Note: the PDK is modified. The flow below ran on IHP SG13G2 with a modified .lib file, in which the cells' delays, pin capacitances and power were randomly rescaled. The results are therefore not those of the original IHP SG13G2. The other PDK files (.lef, .gds, wire RC) are unchanged.

## src/rtl/mux_nx1_rr.sv

```systemverilog
// ---------------------------------------------------------------------------
// mux_nx1_rr
//
// N-to-1 channel multiplexer with a single registered output stage. An input
// channel is chosen either by a fixed index (mode=0) or by a round-robin
// arbiter (mode=1). The chosen word lands in the output register one cycle
// after the input handshake. Nothing is buffered beyond that register.
//
// Parameters
//   WIDTH  data width per channel (1..64)
//   N      number of input channels (2..16)
//   SELW   select width, ceil(log2(N))
//
// Ports
//   clk        rising-edge clock for all state
//   rst        synchronous, active-high reset
//   in_data    packed channel data, channel i at [i*WIDTH +: WIDTH]
//   in_valid   per-channel valid
//   in_ready   per-channel ready (combinational, only the granted channel)
//   mode       0 = fixed select via sel, 1 = round-robin
//   sel        channel index used when mode=0
//   out_data   registered data of the last accepted word
//   out_valid  out_data holds a word not yet taken downstream
//   out_ready  downstream accepts while out_valid is high
//   out_sel    registered index of the channel that supplied out_data
//
// Output register states
//   state    | meaning
//   ---------+-----------------------------------------------------------
//   ST_EMPTY | out_valid=0, register free to load
//   ST_FULL  | out_valid=1, word waiting for out_ready
// ---------------------------------------------------------------------------
module mux_nx1_rr #(
    parameter int WIDTH = 8,
    parameter int N     = 4,
    parameter int SELW  = 2
) (
    input  logic                 clk,
    input  logic                 rst,
    input  logic [N*WIDTH-1:0]   in_data,
    input  logic [N-1:0]         in_valid,
    output logic [N-1:0]         in_ready,
    input  logic                 mode,
    input  logic [SELW-1:0]      sel,
    output logic [WIDTH-1:0]     out_data,
    output logic                 out_valid,
    input  logic                 out_ready,
    output logic [SELW-1:0]      out_sel
);

    typedef enum logic {
        ST_EMPTY = 1'b0,
        ST_FULL  = 1'b1
    } out_state_t;

    // N expressed one bit wider than an index so it can be compared against
    // and subtracted from index sums without overflow.
    localparam logic [SELW:0] N_W     = (SELW+1)'(N);
    localparam logic [SELW-1:0] PTR_RST = SELW'(N - 1);

    out_state_t          state_q, state_d;
    logic [WIDTH-1:0]    data_q, data_d;
    logic [SELW-1:0]     out_sel_q, out_sel_d;
    logic [SELW-1:0]     ptr_q, ptr_d;

    logic                load_en;
    logic                fix_hit;
    logic                rr_hit;
    logic [SELW-1:0]     rr_idx;
    logic [SELW:0]       rr_cand;
    logic                grant_any;
    logic [SELW-1:0]     grant_idx;
    logic [N-1:0]        grant_vec;
    logic [WIDTH-1:0]    grant_data;

    // The register can take a new word when it is empty or when the word it
    // holds is leaving this cycle.
    assign load_en = (state_q == ST_EMPTY) || out_ready;

    // ------------------------------------------------------------------
    // Fixed-select arbitration. An out-of-range sel never grants, and
    // in_valid is only indexed once sel is known to be in range.
    // ------------------------------------------------------------------
    always_comb begin
        fix_hit = 1'b0;
        if ({1'b0, sel} < N_W) begin
            fix_hit = in_valid[sel];
        end
    end

    // ------------------------------------------------------------------
    // Round-robin arbitration: scan ptr+1, ptr+2, ... wrapping, ending at
    // ptr itself, so a lone requester wins no matter where ptr sits.
    // ptr is always < N, so the sum is < 2N and one subtract wraps it.
    // ------------------------------------------------------------------
    always_comb begin
        rr_hit  = 1'b0;
        rr_idx  = '0;
        rr_cand = '0;
        for (int k = 1; k <= N; k++) begin
            rr_cand = {1'b0, ptr_q} + (SELW+1)'(k);
            if (rr_cand >= N_W) begin
                rr_cand = rr_cand - N_W;
            end
            if (!rr_hit && in_valid[rr_cand[SELW-1:0]]) begin
                rr_hit = 1'b1;
                rr_idx = rr_cand[SELW-1:0];
            end
        end
    end

    // ------------------------------------------------------------------
    // Final grant (at most one) and the data it selects.
    // ------------------------------------------------------------------
    always_comb begin
        grant_any = 1'b0;
        grant_idx = '0;
        if (mode) begin
            grant_any = rr_hit;
            grant_idx = rr_idx;
        end else begin
            grant_any = fix_hit;
            grant_idx = sel;
        end
    end

    always_comb begin
        grant_vec  = '0;
        grant_data = '0;
        for (int i = 0; i < N; i++) begin
            if (grant_any && (grant_idx == SELW'(i))) begin
                grant_vec[i] = 1'b1;
                grant_data   = in_data[i*WIDTH +: WIDTH];
            end
        end
    end

    // Ready is withheld during reset: the register is being cleared on this
    // edge, so no upstream word may be considered accepted.
    assign in_ready = grant_vec & {N{load_en & ~rst}};

    // ------------------------------------------------------------------
    // Next-state for output register and arbitration pointer.
    // A grant always implies the channel's valid is high, so a grant with
    // load_en is a completed input transfer.
    // ------------------------------------------------------------------
    always_comb begin
        state_d   = state_q;
        data_d    = data_q;
        out_sel_d = out_sel_q;
        ptr_d     = ptr_q;
        case (state_q)
            ST_EMPTY: begin
                if (grant_any) begin
                    state_d   = ST_FULL;
                    data_d    = grant_data;
                    out_sel_d = grant_idx;
                    ptr_d     = grant_idx;
                end
            end
            ST_FULL: begin
                if (out_ready) begin
                    if (grant_any) begin
                        data_d    = grant_data;
                        out_sel_d = grant_idx;
                        ptr_d     = grant_idx;
                    end else begin
                        state_d = ST_EMPTY;
                    end
                end
            end
            default: begin
                state_d = ST_EMPTY;
            end
        endcase
    end

    // ptr resets to N-1 so the first round-robin scan starts at channel 0.
    always_ff @(posedge clk) begin
        if (rst) begin
            state_q   <= ST_EMPTY;
            data_q    <= '0;
            out_sel_q <= '0;
            ptr_q     <= PTR_RST;
        end else begin
            state_q   <= state_d;
            data_q    <= data_d;
            out_sel_q <= out_sel_d;
            ptr_q     <= ptr_d;
        end
    end

    assign out_valid = (state_q == ST_FULL);
    assign out_data  = data_q;
    assign out_sel   = out_sel_q;

endmodule

```

## config.mk

```make
export PLATFORM = ihp-sg13g2
export DESIGN_NAME = mux_nx1_rr
export DESIGN_NICKNAME = d
export VERILOG_FILES = /design/src/rtl/mux_nx1_rr.sv
export SDC_FILE = /design/constraint.sdc
export NUM_CORES = 1
export LEC_CHECK = 0
export BUFFER_PORTS_ARGS = -buffer_cell sg13g2_buf_2
export CAP_MARGIN = 20
export CORE_UTILIZATION = 46
export DETAILED_ROUTE_END_ITERATION = 7
export GPL_TIMING_DRIVEN = 0
export LIB_FILES = /design/modified/sg13g2_stdcell_typ_1p20V_25C.lib
export PLACE_DENSITY = 0.78
export SYNTH_ARGS = -nofsm -noshare
export SYNTH_HDL_FRONTEND = slang
export SYNTH_SLANG_ARGS = --single-unit
```

## constraint.sdc

```tcl
create_clock -name clk -period 1.1 [get_ports clk]
set_clock_uncertainty 0.15 [all_clocks]
set_input_delay 0.11 -clock clk [delete_from_list [all_inputs] [get_ports clk]]
set_output_delay 0.11 -clock clk [all_outputs]
set_load 0.005 [all_outputs]
```

## ihp-sg13g2_excerpts/config.mk

```make
# Some lines of ihp-sg13g2/config.mk
# A value set with ?= is a default, which the design's own settings replace.
export DONT_USE_CELLS += \
sg13g2_lgcp_1 \
sg13g2_sighold \
sg13g2_slgcp_1 \
sg13g2_dfrbp_2
export MIN_ROUTING_LAYER    ?= Metal2
export MAX_ROUTING_LAYER    ?= Metal5
```

## ihp-sg13g2_excerpts/tech.lef

```lef
# Some lines of ihp-sg13g2/lef/sg13g2_tech.lef
LAYER Metal1
  TYPE ROUTING ;
  DIRECTION HORIZONTAL ;
  PITCH 0.42 ;
  WIDTH 0.16 ;
END Metal1
LAYER Metal2
  TYPE ROUTING ;
  DIRECTION VERTICAL ;
  PITCH 0.48 ;
  WIDTH 0.20 ;
END Metal2
LAYER Metal3
  TYPE ROUTING ;
  DIRECTION HORIZONTAL ;
  PITCH 0.42 ;
  WIDTH 0.20 ;
END Metal3
LAYER Metal4
  TYPE ROUTING ;
  DIRECTION VERTICAL ;
  PITCH 0.48 ;
  WIDTH 0.20 ;
END Metal4
LAYER Metal5
  TYPE ROUTING ;
  DIRECTION HORIZONTAL ;
  PITCH 0.42 ;
  WIDTH 0.20 ;
END Metal5
# Some lines of ihp-sg13g2/lef/sg13g2_stdcell.lef
SITE CoreSite
  CLASS CORE ;
  SIZE 0.48 BY 3.78 ;
END CoreSite
```

## ihp-sg13g2_excerpts/setRC.tcl

```tcl
# Some lines of ihp-sg13g2/setRC.tcl
# Resistance in kohm and capacitance in pF, per um of wire. Final timing uses extracted values instead.
set_layer_rc -layer Metal2 -resistance 2.53519E-03 -capacitance 1.69121E-04
set_layer_rc -layer Metal3 -resistance 1.54329E-03 -capacitance 1.82832E-04
set_layer_rc -layer Metal4 -resistance 6.31424E-04 -capacitance 1.66454E-04
set_layer_rc -layer Metal5 -resistance 6.84051E-04 -capacitance 8.57431E-05
set_wire_rc -signal -resistance 2.07259E-03 -capacitance 1.73072E-04
set_wire_rc -clock -resistance 2.48603E-03 -capacitance 1.44812E-04
```

## ihp-sg13g2_excerpts/modified/cells.lib

```liberty
/* modified .lib: these are not the original PDK's values */
/* An excerpt, not the whole library; the values are the modified ones that the flow read. It holds,
   for a selection of cell families, the type with the most total area after synthesis (run 1). It
   also covers part of the worst setup path after layout (run 1). Some of that path's arcs have
   their delay table, with only the index points near the path's slews and loads. Of an arc's
   conditions, only those that set its delay on the path are kept. Further tables are examples, with
   their first few index points only. Everything else is left out. */
/* /design/modified/sg13g2_stdcell_typ_1p20V_25C.lib (modified) */
library (sg13g2_stdcell_typ_1p20V_25C) {
  delay_model : table_lookup;
  capacitive_load_unit (1,pf);
  leakage_power_unit : "1pW";
  time_unit : "1ns";
  voltage_unit : "1V";
  nom_voltage : 1.2;
  power_lut_template (POWER_7x7ds1) {
    variable_1 : input_transition_time;
    variable_2 : total_output_net_capacitance;
  }
  lu_table_template (TIMING_DELAY_7x7ds1) {
    variable_1 : input_net_transition;
    variable_2 : total_output_net_capacitance;
  }
  power_lut_template (passive_POWER_7x1ds1) {
    variable_1 : input_transition_time;
  }
  cell (sg13g2_a21oi_1) {
    area : 9.072;
    cell_leakage_power : 88.1473;
    pin (Y) {
      direction : "output";
      function : "!((A1*A2)+B1)";
      internal_power () {
        related_pin : "B1";
        rise_power (POWER_7x7ds1) {
          index_1 ("0.0186, 0.0966");
          index_2 ("0.001, 0.0234");
          values ( \
            "0.00388041, 0.00465464", \
            "0.00377756, 0.00422402" \
          );
        }
      }
    }
    pin (A1) {
      direction : "input";
      capacitance : 0.00295364;
      rise_capacitance : 0.0029262;
      fall_capacitance : 0.00298108;
    }
    pin (A2) {
      direction : "input";
      capacitance : 0.0029885;
      rise_capacitance : 0.0030339;
      fall_capacitance : 0.0029431;
    }
    pin (B1) {
      direction : "input";
      capacitance : 0.00282072;
      rise_capacitance : 0.00288982;
      fall_capacitance : 0.00275163;
    }
  }
  cell (sg13g2_a221oi_1) {
    area : 14.5152;
    pin (Y) {
      direction : "output";
      function : "!((A1*A2)+(B1*B2)+C1)";
      timing () {
        related_pin : "B2";
        timing_sense : negative_unate;
        timing_type : combinational;
        when : "(A1 * !A2 * B1 * !C1)";
        cell_rise (TIMING_DELAY_7x7ds1) {
          index_1 ("0.0186, 0.0966");
          index_2 ("0.001, 0.0234, 0.039");
          values ( \
            "0.119143, 0.340659, 0.49301", \
            "0.151256, 0.374725, 0.527445" \
          );
        }
      }
    }
    pin (A1) {
      direction : "input";
      capacitance : 0.00290722;
      rise_capacitance : 0.00288242;
      fall_capacitance : 0.00293201;
    }
    pin (A2) {
      direction : "input";
      capacitance : 0.00294242;
      rise_capacitance : 0.00298974;
      fall_capacitance : 0.00289511;
    }
    pin (B1) {
      direction : "input";
      capacitance : 0.00286604;
      rise_capacitance : 0.00285789;
      fall_capacitance : 0.00287419;
    }
    pin (B2) {
      direction : "input";
      capacitance : 0.00296018;
      rise_capacitance : 0.00302354;
      fall_capacitance : 0.00289682;
    }
    pin (C1) {
      direction : "input";
      capacitance : 0.00279878;
      rise_capacitance : 0.0028747;
      fall_capacitance : 0.00272286;
    }
  }
  cell (sg13g2_and3_1) {
    area : 12.7008;
    cell_leakage_power : 127.596;
    pin (X) {
      direction : "output";
      function : "(A*B*C)";
      timing () {
        related_pin : "A";
        timing_sense : positive_unate;
        timing_type : combinational;
        cell_rise (TIMING_DELAY_7x7ds1) {
          index_1 ("0.0186, 0.0966");
          index_2 ("0.001, 0.0234, 0.039");
          values ( \
            "0.0584353, 0.10758, 0.136156", \
            "0.079105, 0.128582, 0.157345" \
          );
        }
      }
    }
    pin (A) {
      direction : "input";
      capacitance : 0.00296679;
      rise_capacitance : 0.00295846;
      fall_capacitance : 0.00297511;
    }
    pin (B) {
      direction : "input";
      capacitance : 0.00294186;
      rise_capacitance : 0.00299114;
      fall_capacitance : 0.00289258;
    }
    pin (C) {
      direction : "input";
      capacitance : 0.0029513;
      rise_capacitance : 0.00301463;
      fall_capacitance : 0.00288797;
    }
  }
  cell (sg13g2_buf_16) {
    area : 45.36;
    pin (X) {
      direction : "output";
      function : "A";
      timing () {
        related_pin : "A";
        timing_sense : positive_unate;
        timing_type : combinational;
        cell_fall (TIMING_DELAY_7x7ds1) {
          index_1 ("0.0186, 0.0966");
          index_2 ("0.001, 0.3744");
          values ( \
            "0.0391362, 0.0803272", \
            "0.0620973, 0.104091" \
          );
        }
      }
    }
    pin (A) {
      direction : "input";
      capacitance : 0.0150039;
      rise_capacitance : 0.0152555;
      fall_capacitance : 0.0147523;
    }
  }
  cell (sg13g2_buf_8) {
    area : 23.5872;
    cell_leakage_power : 644.202;
    pin (X) {
      direction : "output";
      function : "A";
    }
    pin (A) {
      direction : "input";
      capacitance : 0.00753789;
      rise_capacitance : 0.00766379;
      fall_capacitance : 0.00741199;
    }
  }
  cell (sg13g2_dfrbpq_1) {
    area : 48.9888;
    cell_leakage_power : 393.097;
    pin (Q) {
      direction : "output";
      function : "IQ";
    }
    pin (CLK) {
      direction : "input";
      capacitance : 0.00271429;
      rise_capacitance : 0.00290996;
      fall_capacitance : 0.002486;
      internal_power () {
        rise_power (passive_POWER_7x1ds1) {
          index_1 ("0.0186, 0.0966, 0.174");
          values ( \
            "0.012041, 0.0116199, 0.0116487" \
          );
        }
      }
    }
    pin (D) {
      direction : "input";
      capacitance : 0.00139123;
      rise_capacitance : 0.00138134;
      fall_capacitance : 0.00140113;
    }
    pin (RESET_B) {
      direction : "input";
      capacitance : 0.00498493;
      rise_capacitance : 0.00499466;
      fall_capacitance : 0.00497681;
    }
    ff (IQ,IQN) {
      clear : "RESET_B'";
      clocked_on : "CLK";
      next_state : "D";
    }
  }
  cell (sg13g2_dfrbpq_2) {
    area : 50.8032;
    pin (Q) {
      direction : "output";
      function : "IQ";
      timing () {
        related_pin : "CLK";
        timing_sense : non_unate;
        timing_type : rising_edge;
        cell_rise (TIMING_DELAY_7x7ds1) {
          index_1 ("0.0186, 0.0966");
          index_2 ("0.001, 0.0468, 0.078");
          values ( \
            "0.112211, 0.160294, 0.189479", \
            "0.137369, 0.185446, 0.214608" \
          );
        }
      }
    }
    pin (CLK) {
      direction : "input";
      capacitance : 0.00272348;
      rise_capacitance : 0.00291949;
      fall_capacitance : 0.0024948;
    }
    pin (D) {
      direction : "input";
      capacitance : 0.00139481;
      rise_capacitance : 0.00138506;
      fall_capacitance : 0.00140458;
    }
    pin (RESET_B) {
      direction : "input";
      capacitance : 0.00502811;
      rise_capacitance : 0.00503826;
      fall_capacitance : 0.00501965;
    }
    ff (IQ,IQN) {
      clear : "RESET_B'";
      clocked_on : "CLK";
      next_state : "D";
    }
  }
  cell (sg13g2_inv_1) {
    area : 5.4432;
    cell_leakage_power : 41.5821;
    pin (Y) {
      direction : "output";
      function : "!(A)";
      timing () {
        related_pin : "A";
        timing_sense : negative_unate;
        timing_type : combinational;
        cell_rise (TIMING_DELAY_7x7ds1) {
          index_1 ("0.0186, 0.0966, 0.174");
          index_2 ("0.001, 0.0234, 0.039");
          values ( \
            "0.0131614, 0.054334, 0.0820077", \
            "0.0254934, 0.0815226, 0.110299", \
            "0.031654, 0.103059, 0.135192" \
          );
        }
      }
    }
    pin (A) {
      direction : "input";
      capacitance : 0.00237998;
      rise_capacitance : 0.00242294;
      fall_capacitance : 0.00233704;
    }
  }
  cell (sg13g2_mux4_1) {
    area : 38.1024;
    cell_leakage_power : 265.036;
    pin (X) {
      direction : "output";
      function : "(A0*(!S0*!S1))+(A1*(S0*!S1))+(A2*(!S0*S1))+(A3*(S0*S1))";
      timing () {
        related_pin : "A0";
        timing_sense : positive_unate;
        timing_type : combinational;
        cell_rise (TIMING_DELAY_7x7ds1) {
          index_1 ("0.0186, 0.0966, 0.174");
          index_2 ("0.001, 0.0234");
          values ( \
            "0.0962451, 0.152023", \
            "0.119312, 0.175184", \
            "0.138602, 0.195138" \
          );
        }
      }
    }
    pin (A0) {
      direction : "input";
      capacitance : 0.00247634;
      rise_capacitance : 0.00251503;
      fall_capacitance : 0.00243764;
    }
    pin (A1) {
      direction : "input";
      capacitance : 0.00245617;
      rise_capacitance : 0.00249249;
      fall_capacitance : 0.00241986;
    }
    pin (A2) {
      direction : "input";
      capacitance : 0.00247513;
      rise_capacitance : 0.00251229;
      fall_capacitance : 0.00243798;
    }
    pin (A3) {
      direction : "input";
      capacitance : 0.0025301;
      rise_capacitance : 0.00256622;
      fall_capacitance : 0.00249398;
    }
    pin (S0) {
      direction : "input";
      capacitance : 0.00734141;
      rise_capacitance : 0.00874929;
      fall_capacitance : 0.00593354;
    }
    pin (S1) {
      direction : "input";
      capacitance : 0.00446606;
      rise_capacitance : 0.00451524;
      fall_capacitance : 0.00441689;
    }
  }
  cell (sg13g2_nand2_1) {
    area : 7.2576;
    cell_leakage_power : 49.5598;
    pin (Y) {
      direction : "output";
      function : "!(A*B)";
    }
    pin (A) {
      direction : "input";
      capacitance : 0.00334768;
      rise_capacitance : 0.00339606;
      fall_capacitance : 0.0032993;
    }
    pin (B) {
      direction : "input";
      capacitance : 0.00345462;
      rise_capacitance : 0.00359139;
      fall_capacitance : 0.00331783;
    }
  }
  cell (sg13g2_nand2b_1) {
    area : 9.072;
    pin (Y) {
      direction : "output";
      function : "!(!A_N*B)";
      timing () {
        related_pin : "A_N";
        timing_sense : positive_unate;
        timing_type : combinational;
        cell_rise (TIMING_DELAY_7x7ds1) {
          index_1 ("0.0186, 0.0966");
          index_2 ("0.001, 0.0234");
          values ( \
            "0.0474018, 0.106982", \
            "0.0777514, 0.137851" \
          );
        }
      }
    }
    pin (A_N) {
      direction : "input";
      capacitance : 0.00260093;
      rise_capacitance : 0.00263564;
      fall_capacitance : 0.00256622;
    }
    pin (B) {
      direction : "input";
      capacitance : 0.00350943;
      rise_capacitance : 0.0036467;
      fall_capacitance : 0.00337217;
    }
  }
  cell (sg13g2_nor3_1) {
    area : 9.072;
    cell_leakage_power : 55.1488;
    pin (Y) {
      direction : "output";
      function : "!(A+B+C)";
      timing () {
        related_pin : "A";
        timing_sense : negative_unate;
        timing_type : combinational;
        cell_fall (TIMING_DELAY_7x7ds1) {
          index_1 ("0.0966, 0.174");
          index_2 ("0.001, 0.0234, 0.039");
          values ( \
            "0.041894, 0.0892278, 0.114652", \
            "0.0550119, 0.114867, 0.144381" \
          );
        }
      }
    }
    pin (A) {
      direction : "input";
      capacitance : 0.00298087;
      rise_capacitance : 0.00294043;
      fall_capacitance : 0.0030213;
    }
    pin (B) {
      direction : "input";
      capacitance : 0.00299204;
      rise_capacitance : 0.00298252;
      fall_capacitance : 0.00300156;
    }
    pin (C) {
      direction : "input";
      capacitance : 0.00286977;
      rise_capacitance : 0.00294642;
      fall_capacitance : 0.00279313;
    }
  }
  cell (sg13g2_o21ai_1) {
    area : 9.072;
    cell_leakage_power : 88.648;
    pin (Y) {
      direction : "output";
      function : "!((A1+A2)*B1)";
      timing () {
        related_pin : "A1";
        timing_sense : negative_unate;
        timing_type : combinational;
        cell_rise (TIMING_DELAY_7x7ds1) {
          index_1 ("0.0186, 0.0966, 0.174");
          index_2 ("0.001, 0.0234, 0.039");
          values ( \
            "0.0454522, 0.152066, 0.225069", \
            "0.0648368, 0.174102, 0.247297", \
            "0.0774411, 0.19296, 0.266423" \
          );
        }
      }
      internal_power () {
        related_pin : "B1";
        rise_power (POWER_7x7ds1) {
          index_1 ("0.0186, 0.0966");
          index_2 ("0.001, 0.0234, 0.039");
          values ( \
            "0.00291718, 0.00380181, 0.00378868", \
            "0.002653, 0.00339524, 0.00346237" \
          );
        }
      }
    }
    pin (A1) {
      direction : "input";
      capacitance : 0.00360756;
      rise_capacitance : 0.00370667;
      fall_capacitance : 0.00350844;
    }
    pin (A2) {
      direction : "input";
      capacitance : 0.00357444;
      rise_capacitance : 0.00377447;
      fall_capacitance : 0.00337442;
    }
    pin (B1) {
      direction : "input";
      capacitance : 0.0034343;
      rise_capacitance : 0.00353059;
      fall_capacitance : 0.00333801;
    }
  }
  cell (sg13g2_tiehi) {
    area : 7.2576;
    cell_leakage_power : 38.3236;
    pin (L_HI) {
      direction : "output";
      function : "1";
    }
  }
}
```

Results with the modified .lib:
Word level (Yosys, flattened, before mapping)
Index checks and enable logic that the tools add are counted.
- bits in registers: 13
- input port bits: 42
- output and inout port bits: 15
- logic and storage cells: 85
- $add $sub $neg: 8
- order comparisons: 9
- eq/ne operators: 4
- multiplexer cells: 44
- bitwise logic cells: 4
- reduce and logical (&&, ||, !) cells: 12
- operators with widths (operator ; count):
    8-bit two-way mux ; 6
    2-bit two-way mux ; 13
    1-bit two-way mux ; 16
    8-bit one-hot mux with 2 select lines ; 1
    2-bit by 3-bit < comparator with 1-bit output, second input constant ; 5
    3-bit greater-or-equal comparator, second input constant ; 4
    1-bit binary-select mux with 2-bit select ; 5
    2-bit one-hot mux with 2 select lines ; 2
    2-bit by 1-bit subtractor with 2-bit output, second input constant ; 4
    1-bit logical AND ; 7
    2-bit by 2-bit adder with 3-bit output, second input constant ; 2
    4-bit bitwise AND ; 1
    2-bit == test, second input constant ; 2
    2-bit by 1-bit adder with 3-bit output, second input constant ; 1
    2-bit by 3-bit adder with 3-bit output, second input constant ; 1
    1-bit zero test ; 3
    2-bit by 1-bit == test with 1-bit output, second input constant ; 1
    2-bit zero test ; 1
    2-bit inequality test, second input constant ; 1
    1-bit inverter ; 2
    1-bit one-hot mux with 2 select lines ; 1
    1-bit bitwise AND ; 1
    1-bit logical OR ; 1

Depth between registers and ports, before layout
Gate-level depths: netlist (run 1).
- word-level depth: 25
- mapped depth: 8
- gate-level depth less buffers: 6

Least setup slack after synthesis (run 1)
No wires, ideal clock.
- kind: reg2out
- from: register ptr_q[1]
- to: output port in_ready[2]
- arrival time: 0.789 ns
- data required time: 0.840 ns
- setup slack: 0.051 ns
- cell stages (with the launch flop): 8
- buffers on the path: 1
- path through: dfrbpq_1 nand2b_1 a21o_1 a21oi_2 buf_8 nand2_2 nor3_2 nor2b_1
- word-level cells in the longest chain between the ends: 20
- elaborated cells between the ends (all ways): 44
- classes of those cells: add/sub (8); order compare (4); eq/ne (1); mux (23); bitwise (1); reduce/logical (7)
- RTL lines (element ; RTL line ; text):
    start: declaration ; 64 ; logic [SELW-1:0] ptr_q, ptr_d;
    start signal: assignment ; 189 ; ptr_q <= ptr_d;
    2-bit by 1-bit adder with 3-bit output ; 101 ; rr_cand = {1'b0, ptr_q} + (SELW+1)'(k);
    3-bit greater-or-equal comparator or 2-bit by 1-bit subtractor with 2-bit output (tied branches) ; 102, 103 ;
    2-bit two-way mux ; 102 ; if (rr_cand >= N_W) begin
    1-bit binary-select mux with 2-bit select ; 105 ; if (!rr_hit && in_valid[rr_cand[SELW-1:0]]) begin
    1-bit two-way mux (not written as such) ; 105 ;
    1-bit two-way mux ; 105 ;
    1-bit zero test ; 105 ;
    1-bit logical AND ; 105 ;
    [4 not listed] ; -- ;
    1-bit zero test ; 105 ;
    1-bit logical AND ; 105 ;
    2-bit two-way mux ; 105 ;
    2-bit two-way mux ; 118 ; if (mode) begin
    2-bit == test ; 131 ; if (grant_any && (grant_idx == SELW'(i))) begin
    1-bit logical AND * ; 131 ;
    1-bit two-way mux * ; 131 ;
    4-bit bitwise AND * ; 140 ; assign in_ready = grant_vec & {N{load_en & ~rst}};
    end: declaration ; 42 ; output logic [N-1:0] in_ready,
Mark *: on every way between the ends. The rest lies on a longest branch, timed or not. The select of a mux whose other input is x is not followed.

Worst setup path in the final report (run 1)
- from: register ptr_q[1]
- to: register data_q[7] (netlist: out_data[7])
- word-level cells in the longest chain between the ends: 25
- elaborated cells between the ends (all ways): 55
- classes of those cells: add/sub (8); order compare (4); eq/ne (3); mux (29); reduce/logical (11)
- RTL lines (element ; RTL line ; text):
    2-bit by 1-bit adder with 3-bit output ; 101 ;
    3-bit greater-or-equal comparator or 2-bit by 1-bit subtractor with 2-bit output (tied branches) ; 102, 103 ;
    2-bit two-way mux ; 102 ;
    1-bit binary-select mux with 2-bit select ; 105 ;
    1-bit two-way mux (not written as such) ; 105 ;
    1-bit two-way mux ; 105 ;
    1-bit zero test ; 105 ;
    1-bit logical AND ; 105 ;
    [6 not listed] ; -- ;
    2-bit two-way mux ; 105 ;
    2-bit two-way mux ; 118 ;
    2-bit zero test ; 131 ;
    1-bit logical AND ; 131 ;
    8-bit two-way mux (4 in a row) ; 131 ;
    8-bit two-way mux * ; 154, 163 ;
    8-bit two-way mux ; 162 ; if (out_ready) begin
    8-bit one-hot mux with 2 select lines * ; 152 ; case (state_q)
    end signal: assignment ; 187 ; data_q <= data_d;
    end: declaration ; 62 ; logic [WIDTH-1:0] data_q, data_d;
Marked as above.
A chain may end at the register's enable or synchronous reset.

Cells and area after synthesis (run 1), for the excerpt's cell types
- instances and area (cell type ; count ; area (um^2)):
    dfrbpq_1 ; 13 ; 636.9
    a21oi_1 ; 21 ; 190.5
    o21ai_1 ; 21 ; 190.5
    buf_8 ; 8 ; 188.7
    inv_1 ; 28 ; 152.4
    a221oi_1 ; 8 ; 116.1
    and3_1 ; 8 ; 101.6
    nor3_1 ; 10 ; 90.7
    nand2_1 ; 6 ; 43.5
    mux4_1 ; 1 ; 38.1
    nand2b_1 ; 3 ; 27.2
    tiehi ; 1 ; 7.3
    other types (17) ; 46 ; 504.4
    total ; 174 ; 2287.9

Cell delays on the worst setup path of the routed design (run 1)
With extracted wires. A load is pins plus wire; the timer also models wire resistance, so a delay can differ from the table's value at that load.
- kind: reg2reg
- clock arrival at the launching flip-flop: 0.1048 ns
- arcs (cell type ; pins ; transitions ; input wire delay (ns) ; input slew (ns) ; fanout ; load (pF) ; cell delay (ns)):
    dfrbpq_2 ; CLK -> Q ; rise -> rise ; 0.0000 ; 0.0320 ; 4 ; 0.0215 ; 0.1378
    nand2b_1 ; A_N -> Y ; rise -> rise ; 0.0006 ; 0.0372 ; 2 ; 0.0076 ; 0.0723
    nand3b_1 ; B -> Y ; rise -> fall ; 0.0000 ; 0.0420 ; 1 ; 0.0035 ; 0.0722
    buf_2 ; A -> X ; fall -> fall ; 0.0000 ; 0.0525 ; 2 ; 0.0094 ; 0.0546
    a21o_1 ; A2 -> X ; fall -> fall ; 0.0001 ; 0.0174 ; 1 ; 0.0087 ; 0.1356
    buf_8 ; A -> X ; fall -> fall ; 0.0000 ; 0.0479 ; 2 ; 0.0120 ; 0.0501
    buf_8 ; A -> X ; fall -> fall ; 0.0002 ; 0.0131 ; 2 ; 0.0217 ; 0.0419
    buf_16 ; A -> X ; fall -> fall ; 0.0002 ; 0.0144 ; 2 ; 0.0265 ; 0.0406
    buf_16 ; A -> X ; fall -> fall ; 0.0004 ; 0.0128 ; 5 ; 0.0376 ; 0.0414
    a221oi_1 ; B2 -> Y ; fall -> rise ; 0.0006 ; 0.0140 ; 1 ; 0.0065 ; 0.1718
    nor3_1 ; A -> Y ; rise -> fall ; 0.0001 ; 0.1649 ; 1 ; 0.0112 ; 0.0800
    a21oi_1 ; A1 -> Y ; fall -> rise ; 0.0002 ; 0.0527 ; 1 ; 0.0027 ; 0.0760
- arrival time: 1.0818 ns
- data required time: 0.9679 ns
- setup slack: -0.1140 ns

Results with the modified .lib:
==> metrics, run 1 <==
CORE AREA=roughly 4800 sq um; Min-Delay Path Class=in2reg; 1st-pass router iterations=4; WP buf/inv=5; slack of the critical path=-0.1140 ns; fin area=3458 sq um; Vias=between 1500 and 2000; delay of the slowest critical-path stage=about 0.17 ns; first-pass GRT wire length=about 9.6 mm; minimum clock period=1.214 ns; worst-path cell chain=nand2b_1 > nand3b_1 > buf_2 > a21o_1 > buf_8 > buf_8 > buf_16 > buf_16 > a221oi_1 > nor3_1 > a21oi_1; Initial Utilization=about 48%; Worst slew margin=between 90% and 100%; multi-input logic area=1310 sq um; Tightest Pin Transition=approximately 0.20 ns; Reg area=around 640 sq um; cell count after synthesis=174; # Taps=0; main combinational cell family by area after synthesis=simple AND/OR/NAND/NOR gates; Final ANT Viol Nets=0; largest net degree at the start of global routing=9; initial antenna violation count=0; CTS max path bufs=2; Post-Place Setup Slack=-0.2303 ns; vias in the first global route=1535; Final HPWL DP=about 4.7 mm; CTS tree=done; Yosys warning total=1; Pwr per Cell Area=approximately 550 nW/um^2; Setup Crit Path Kind=reg2reg; Unique masters post-synth=29; reg2reg start=ptr_q[1]; Fill cells=~250; sequential-to-total area share from yosys stat=between 20 and 30%; Final Hold Violating Endpoints=0; min-delay src=rst; xor and xnor area share after synthesis=0%; number of DRC markers after the initial detailed-route iteration=between 80 and 90; synthesized area per cell=between 10 and 15 sq um; r2r setup slk=-0.11 ns; violated checks=setup timing; clock tree sinks=13; PortBufs=53; Routed WL per cell=~23 um; P_leak=between 70 and 80 nW; pins over their fanout limit=0; synthesized area=between 2000 and 2500 sq um; hold path depth=2; Die Y=105.5 um; synthesis-stage register bit count=13; r2r endpoint=out_data[7]; gr usage total=approximately 7.7%; total CTS buffers=3; WHS=roughly 0.036 ns; Clock transition at path regs=around 0.030 ns; slowest CP cell=a221oi_1; crit path max fanout=5; CP startpoint kind=register; die width=around 110 um; Final Cycle Share=110.4%; total grt overflow=0; WL final=approximately 6.4 mm; top_reg_cell synth=dfrbpq_1; Final nets=roughly 320; mux contribution to synthesized area=2.538%; worst skew pair latency=about 0.1 ns; final core utilization=72.53%; Placed Area=2936 sq um; Slew Viols, Final=0; endpoints failing setup=12; DIE AREA=between 10000 and 15000 sq um; RSZ-0062 raised after global routing=true; Via density=5.716; leading cell types in the layout, fill and taps excluded=57 x buf_2, 28 x inv_1, 21 x o21ai_1; Hold Path End=out_sel[1]; H-Tree Level Count=1; row cnt=18; share of cells above drive strength 1=a little under two fifths; clock tree root driver cell=buf_4; critical path's top delay family=compound AO/OA/AOI/OAI gates; Synth-to-Final Area Change=51.15%; Routability Congestion=0.5640; I/O Pins=57; Reg2Reg Depth=11; critical path capture point type=register; antenna fix cells=0; post-synthesis compound-gate area fraction=about a quarter; Peak VDD IR=0.006665 V; WP data arrival=~1.1 ns; fraction of the mapped netlist area in simple logic gates=a little over a quarter; maxcap violations=0; drc violations=0; Worst Path Required=about 0.97 ns; most common cell after layout, fill and taps aside=buf_2; Fmax=823.8 MHz; run status=complete, but fails checks
[synthesized netlist by cell type, types with 5 or more instances]
cell / instances / area, sq um
nor4_1: 8 / 87.09
nor3_1: 10 / 90.72
a221oi_1: 8 / 116.1
o21ai_1: 21 / 190.5
nand2_1: 6 / 43.55
a21oi_1: 21 / 190.5
buf_8: 8 / 188.7
nor2b_1: 5 / 45.36
inv_1: 28 / 152.4
dfrbpq_1: 13 / 636.9
and3_1: 8 / 101.6
nor2_1: 6 / 43.55
[how the worst max path moves through the flow]
| stage | start | endpoint | slack [ns] | depth (start not counted) |
|---|---|---|---|---|
| 2_1_floorplan | ptr_q[1] | in_ready[2] | 0.05 | 7 |
| 3_3_place_gp | ptr_q[1] | out_data[6] | -0.11 | 7 |
| 3_5_place_dp | ptr_q[1] | out_data[6] | -0.23 | 8 |
| 4_1_cts | ptr_q[1] | in_ready[2] | -0.09 | 9 |
| 5_1_grt | ptr_q[1] | out_data[7] | -0.16 | 9 |
| 6_report | ptr_q[1] | out_data[7] | -0.11 | 11 |
[sequential cells by signal, summed over array words and instances, names as in the netlist]
| name | count |
|---|---|
| out_data | 8 |
| out_valid | 1 |
| out_sel | 2 |
| ptr_q | 2 |
[where the power goes]
| group | total (mW) | internal (mW) | switching, mW |
|---|---|---|---|
| sequential | 0.788 | 0.767 | 0.0217 |
| clock | 0.344 | 0.243 | 0.101 |
| combinational | 0.771 | 0.512 | 0.259 |
| total | 1.90 | 1.52 | 0.382 |
[kinds of logic after synthesis]
kind of cell,count (synthesis)
compound gates,57
mux,2
flops,13
other cells,1
buf+inv,41
simple gates,60
[through the flow]
| step | power, mW | setup TNS (ns) | cells |
|---|---|---|---|
| after floorplan | 1.146 | 0 | 186 |
| after global placement | 1.339 | -0.8687 | 239 |
| after detailed placement | 1.365 | -2.359 | 250 |
| after CTS | 1.815 | -0.5955 | 270 |
| after global routing | 1.970 | -1.410 | 275 |
| final | 1.904 | -0.7784 | 275 |
[per-layer routing]
layer | track usage, % | routed length, um | vias to the layer above
Metal5 | 0 | 0 | -
Metal4 | 0 | 272 | 0
Metal3 | 11.42 | 2666 | 56
Metal2 | 20.76 | 3439 | 709
Metal1 | - | - | 807
[what timing repair did]
| item | CTS | global route |
|---|---|---|
| setup buffers | 21 | 8 |
| pin swaps | 11 | 16 |
| hold buffers | 0 | 0 |
| endpoints found under the setup margin | 14 | 14 |
| resized for setup | 28 | 16 |
[area by class of cell]
| type | count | area share, % |
|---|---|---|
| Clock buffer | 4 | 1.679 |
| Inverter | 29 | 4.722 |
| Multi-Input combinational cell | 119 | 37.88 |
| Timing Repair Buffer | 85 | 27.07 |
| Sequential cell | 13 | 18.47 |
| Buffer | 12 | 7.450 |
| Tie cell | 13 | 2.728 |
(Power assumes the default switching activity.)
==> run 2, diff against run 1 <==
--- a/config.mk
+++ b/config.mk
@@ -7,11 +7,11 @@
 export LEC_CHECK = 0
 export BUFFER_PORTS_ARGS = -buffer_cell sg13g2_buf_2
 export CAP_MARGIN = 20
-export CORE_UTILIZATION = 46
+export CORE_UTILIZATION = 51
 export DETAILED_ROUTE_END_ITERATION = 7
 export GPL_TIMING_DRIVEN = 0
 export LIB_FILES = /design/modified/sg13g2_stdcell_typ_1p20V_25C.lib
-export PLACE_DENSITY = 0.78
+export PLACE_DENSITY = 0.82
 export SYNTH_ARGS = -nofsm -noshare
 export SYNTH_HDL_FRONTEND = slang
 export SYNTH_SLANG_ARGS = --single-unit
==> constraint.sdc (replaced) <==
create_clock -name clk -period 1.3 [get_ports clk]
set_clock_uncertainty 0.15 [all_clocks]
set_input_delay 0.13 -clock clk [delete_from_list [all_inputs] [get_ports clk]]
set_output_delay 0.13 -clock clk [all_outputs]
set_load 0.005 [all_outputs]
Results with the modified .lib:
==> metrics, run 2 (synthesis results as in run 1) <==
run status=finished, final reports clean (was complete, but fails checks); endpoints failing setup=0 (was 12); Pwr per Cell Area=451.7 nW/um^2 (was 550.5 nW/um^2); cell count after placement=250 (unchanged); first-pass GRT wire length=8.956 mm (was 9.568 mm); Final HPWL DP=4.578 mm (was 4.699 mm); CTS tree=done (unchanged); Initial Utilization=53.36% (was 47.98%); Fmax=785.9 MHz; minimum clock period=~1.3 ns; Fill cells=228 (was 245); CORE AREA=4287 sq um (was 4768 sq um); worst skew pair latency=0.10 ns (about the same); row cnt=17 (was 18); Vias=1473 (was 1572); WHS=0.03923 ns (was 0.03624 ns); critical path capture point type=output port (was register); Die Y=102.0 um (was 105.5 um); total grt overflow=0 (unchanged); vias in the first global route=1452 (was 1535); CP startpoint kind=register (unchanged); clock tree sinks=13 (unchanged); WP data arrival=0.99 ns (was 1.08 ns); die width=102.0 um (was 105.5 um); antenna fix cells=0 (unchanged); Via density=5.558 (was 5.716); # Taps=0 (unchanged); slowest CP cell=a21o_1 (was a221oi_1); crit path max fanout=8 (was 5); Synth-to-Final Area Change=36.88% (was 51.15%); Worst slew margin=92.37% (was 92.22%); Final Cycle Share=97.88%; Final Instance Count excl. Fillers=265 (was 275); number of DRC markers after the initial detailed-route iteration=66 (was 86); P_leak=66.45 nW (was 79.90 nW); Peak VDD IR=0.006056 V (was 0.006665 V); H-Tree Level Count=1 (unchanged); Post-Place Setup Slack=-0.04210 ns (was -0.2303 ns); Largest register FFs=8 (unchanged); pins over their fanout limit=0 (unchanged); gr usage total=7.418% (was 7.747%); Final Hold Violating Endpoints=0 (unchanged); clock tree root driver cell=buf_2 (was buf_4); Worst Path Required=1.02 ns (was 0.97 ns); Routability Congestion=0.5458 (was 0.5640); worst-path cell chain=buf_1 > nand2_1 > nand3b_1 > a21o_1 > buf_8 > buf_16 > nand2_2 > buf_2 > nand2_2 > nor3_2 > buf_2 (was nand2b_1 > nand3b_1 > buf_2 > a21o_1 > buf_8 > buf_8 > buf_16 > buf_16 > a221oi_1 > nor3_1 > a21oi_1); slack of the critical path=0.02761 ns (was -0.1140 ns); Setup Crit Path Kind=reg2out (was reg2reg); PortBufs=53 (unchanged); 1st-pass router iterations=4 (unchanged); delay of the slowest critical-path stage=0.18 ns (was 0.17 ns); Routed WL per cell=21.31 um (was 23.19 um); share of cells above drive strength 1=32.08% (was 37.45%); WL final=5.648 mm (was 6.378 mm); Tightest Pin Transition=0.1913 ns (was 0.1951 ns); largest net degree at the start of global routing=9 (unchanged); total CTS buffers=3 (unchanged); Final nets=308 (was 318); Design Power=1.414 mW (was 1.904 mW); DIE AREA=10400 sq um (was 11140 sq um); drc violations=0 (unchanged); I/O Pins=57 (unchanged); CTS max path bufs=2 (unchanged); r2r setup slk=0.10 ns (was -0.11 ns); Slew Viols, Final=0 (unchanged); leading cell types in the layout, fill and taps excluded=58 x buf_2, 28 x inv_1, 21 x o21ai_1, 21 x buf_1, 19 x a21oi_1 (was 57 x buf_2, 28 x inv_1, 21 x o21ai_1); initial antenna violation count=0 (unchanged); Min-Delay Path Class=in2reg (unchanged); final core utilization=73.04% (was 72.53%); maxcap violations=0 (unchanged); most common cell after layout, fill and taps aside=buf_2 (unchanged); Clock transition at path regs=0.05 ns (was 0.03 ns); Final ANT Viol Nets=0 (unchanged)
==> run 2: cell count changes in the layout (fill, tap and decap cells not counted) <==
cell	delta
buf_8	-4
buf_4	-5
a21oi_2	-6
a21oi_1	+6
buf_16	-3
buf_1	+1
nor3_2	-1
nor3_1	+1
buf_2	+1
==> run 2: final timing paths <==
| check | start | end | cells after the start |
|---|---|---|---|
| setup / recovery | ptr_q[1] | in_ready[1] | 11 |
| hold / removal | rst | out_sel[1] | 2 |
| setup reg to reg | ptr_q[1] | out_data[4] | 10 |
| hold reg to reg | out_sel[1] | out_sel[1] | 2 |
==> run 2: power breakdown <==
group	switching, mW	internal, mW	total (mW)
clock	0.0778	0.135	0.213
combinational	0.196	0.342	0.538
sequential	0.0176	0.647	0.664
total	0.291	1.12	1.41
==> run 2: layout make-up <==
class                   instances  area, sq um  area share (%)
tie cells                      13        94.35           3.013
inverters                      29        163.3           5.214
plain buffers                  11        217.7           6.953
multi-input cells             119         1270           40.56
clock buffers                   4        41.73           1.333
repair buffers                 76        705.8           22.54
flip-flops and latches         13        638.7           20.39
==> run 2: repair_timing <==
action | in CTS | in global routing
resized for setup | 3 | 11
endpoints found under the hold margin | 0 | 0
pin swaps | 4 | 7
setup buffers | 4 | 9
hold buffers | 0 | 0
setup endpoints to repair | 7 | 10
==> run 2: layer usage <==
layer / share of wire (%) / wire (um) / GRT usage, % / vias to the layer above
Metal1: - / - / - / 789
Metal4: 2.5 / 142 / 0 / 0
Metal2: 54 / 3022 / 19.32 / 650
Metal3: 44 / 2484 / 11.44 / 34
Metal5: 0 / 0 / 0 / -
==> run 2: through the flow <==
stage                TNS, ns  area [sq um]
floorplan                  0          2375
global placement           0          2856
detailed placement  -0.08919          2936
CTS                        0          3012
global route        -0.05760          3132
finish                     0          3132
==> run 2: critical path, delay by kind of cell, from the launching register on <==
kind                   cells  cell delay, ns
buffers and inverters      5            0.24
AO/OA/AOI/OAI              1            0.18
AND/OR/NAND/NOR            5            0.31
flip-flops                 1            0.14
==> run 3, diff against run 2 <==
--- a/config.mk
+++ b/config.mk
@@ -12,6 +12,7 @@
 export GPL_TIMING_DRIVEN = 0
 export LIB_FILES = /design/modified/sg13g2_stdcell_typ_1p20V_25C.lib
 export PLACE_DENSITY = 0.82
+export SETUP_SLACK_MARGIN = 0.3
 export SYNTH_ARGS = -nofsm -noshare
 export SYNTH_HDL_FRONTEND = slang
 export SYNTH_SLANG_ARGS = --single-unit
Results with the modified .lib:
==> metrics, run 3 (synthesis results as in run 1) <==
run status=finished, final reports clean (unchanged); PortBufs=53 (unchanged); Pwr per Cell Area=434.0 nW/um^2 (was 451.7 nW/um^2); Worst Path Required=1.17 ns (was 1.02 ns); Final Hold Violating Endpoints=0 (unchanged); WL final=5.984 mm (was 5.648 mm); cell count after placement=250 (unchanged); WP buf/inv=3 (was 5); minimum clock period=1.196 ns (was 1.272 ns); Peak VDD IR=0.003107 V (was 0.006056 V); largest net degree at the start of global routing=9 (unchanged); Worst slew margin=92.66% (was 92.37%); Largest register FFs=8 (unchanged); reg2reg start=ptr_q[1] (unchanged); P_leak=63.73 nW (was 66.45 nW); Tightest Pin Transition=0.1841 ns (was 0.1913 ns); leading cell types in the layout, fill and taps excluded=58 x buf_2, 29 x inv_1, 22 x buf_1 (was 58 x buf_2, 28 x inv_1, 21 x o21ai_1, 21 x buf_1, 19 x a21oi_1); RSZ-0062 raised after global routing=true; Setup Crit Path Kind=reg2reg (was reg2out); first-pass GRT wire length=9.403 mm (was 8.956 mm); Synth-to-Final Area Change=39.25% (was 36.88%); WP data arrival=1.07 ns (was 0.99 ns); share of cells above drive strength 1=33.58% (was 32.08%); total CTS buffers=3 (unchanged); final core utilization=74.31% (was 73.04%); endpoints failing setup=0 (unchanged); Critical path origin=ptr_q[1] (unchanged); most frequent CP cell=buf_8; clock tree root driver cell=buf_2 (unchanged); 1st-pass router iterations=4 (unchanged); most common cell after layout, fill and taps aside=buf_2 (unchanged); min-delay src=rst (unchanged); Seq pwr share=48.0% (was 47.0%); CORE AREA=4287 sq um (unchanged); pins over their fanout limit=0 (unchanged); Design Power=1.383 mW (was 1.414 mW); Slew Viols, Final=0 (unchanged); # Taps=0 (unchanged); internal power=1.085 mW (was 1.123 mW); slowest CP cell=a21o_1 (unchanged); Routed WL per cell=22.33 um (was 21.31 um); CTS max path bufs=2 (unchanged); Final Cycle Share=92.03% (was 97.88%); combinational power share=40.0% (was 38.0%); WHS=0.05054 ns (was 0.03923 ns); gr usage total=7.836% (was 7.418%); Fill cells=236 (was 228); Routability Congestion=0.5448 (was 0.5458); drc violations=0 (unchanged); maxcap violations=0 (unchanged); I/O Pins=57 (unchanged); worst-path cell chain=nand2b_1 > nand3b_1 > a21o_1 > buf_8 > buf_16 > buf_8 > a221oi_1 > nor3_1 > a21oi_2 (was buf_1 > nand2_1 > nand3b_1 > a21o_1 > buf_8 > buf_16 > nand2_2 > buf_2 > nand2_2 > nor3_2 > buf_2); Sw Pwr=297.4 uW (was 291.2 uW); Vias=1499 (was 1473); H-Tree Level Count=1 (unchanged); crit path max fanout=8 (unchanged); Via density=5.593 (was 5.558); Clock transition at path regs=0.05 ns (about the same); Initial Utilization=53.36% (unchanged); Die Y=102.0 um (unchanged); row cnt=17 (unchanged); vias in the first global route=1490 (was 1452); sw frac=21.51% (was 20.59%); clock power share=12.0% (was 15.0%); number of DRC markers after the initial detailed-route iteration=82 (was 66); Fmax=835.9 MHz (was 785.9 MHz); Final HPWL DP=4.730 mm (was 4.578 mm); clock tree sinks=13 (unchanged); critical path's top delay family=compound AO/OA/AOI/OAI gates (was simple AND/OR/NAND/NOR gates); Final nets=311 (was 308); CTS tree=done (unchanged); critical path capture point type=register (was output port); worst skew pair latency=0.10 ns (about the same); initial antenna violation count=0 (unchanged); setup TNS=0 ns (unchanged); delay of the slowest critical-path stage=0.18 ns (about the same); die width=102.0 um (unchanged); Min-Delay Path Class=in2reg (unchanged); Final Instance Count excl. Fillers=268 (was 265); Final ANT Viol Nets=0 (unchanged); total grt overflow=0 (unchanged); CP startpoint kind=register (unchanged); DIE AREA=10400 sq um (unchanged); antenna fix cells=0 (unchanged)
-- run 3: changes by cell type in the layout (fill, tap and decap cells not counted), sizes merged --
| cell | change |
|---|---|
| buf | +2 |
| inv | +1 |
-- run 3: stage by stage --
stage | area, sq um | worst slack (ns)
after detailed placement | 2979 | -0.007330
after CTS | 3119 | 0.1147
after floorplan | 2419 | 0.2599
after global routing | 3186 | 0.03306
after global placement | 2899 | 0.09710
final | 3186 | 0.1036
-- run 3: power groups by stage --
stage	Combinational [mW]	Sequential [mW]	Clock [mW]
6_report	0.553	0.664	0.166
2_1_floorplan	0.314	0.669	0
3_3_place_gp	0.472	0.672	0
4_1_cts	0.528	0.664	0.169
3_5_place_dp	0.495	0.672	0
5_1_grt	0.590	0.666	0.187
-- run 3: worst register-to-register path, stage delays in order, from the launching register on --
cell and delay, ns:
dfrbpq_2 0.14, nand2b_1 0.08, nand3b_1 0.11, a21o_1 0.18, buf_8 0.05, buf_16 0.04
buf_8 0.04, a221oi_1 0.17, nor3_1 0.07, a21oi_2 0.08
-- run 3: worst paths after layout --
| kind | endpoint | slack [ns] | cells past startpoint |
|---|---|---|---|
| max | out_data[5] | 0.10 | 9 |
| min reg2reg | out_sel[1] | 0.06 | 2 |
| max reg2reg | out_data[5] | 0.10 | 9 |
| min | out_sel[1] | 0.05 | 2 |
-- run 3: layer usage --
layer	up-vias	GRT usage (%)	part of all wire, %	wire [um]
Metal5	-	0	0	0
Metal4	0	0	3.9	232
Metal3	56	11.99	43	2571
Metal2	652	20.53	53	3179
Metal1	791	-	-	-
-- run 3: cell type report --
type	count	area [sq um]	share of cell area, %
clock buffers	3	27.22	0.8542
plain buffers	12	264.9	8.314
flip-flops and latches	13	638.7	20.05
repair buffers	78	704.0	22.10
clock inverters	1	5.443	0.1708
multi-input cells	119	1288	40.43
inverters	29	163.3	5.125
tie cells	13	94.35	2.961
-- run 3: repair_timing --
item | CTS | global route
pin swaps | 17 | 13
hold buffers | 0 | 0
resized for setup | 10 | 5
setup buffers | 10 | 4
setup endpoints to repair | 14 | 15
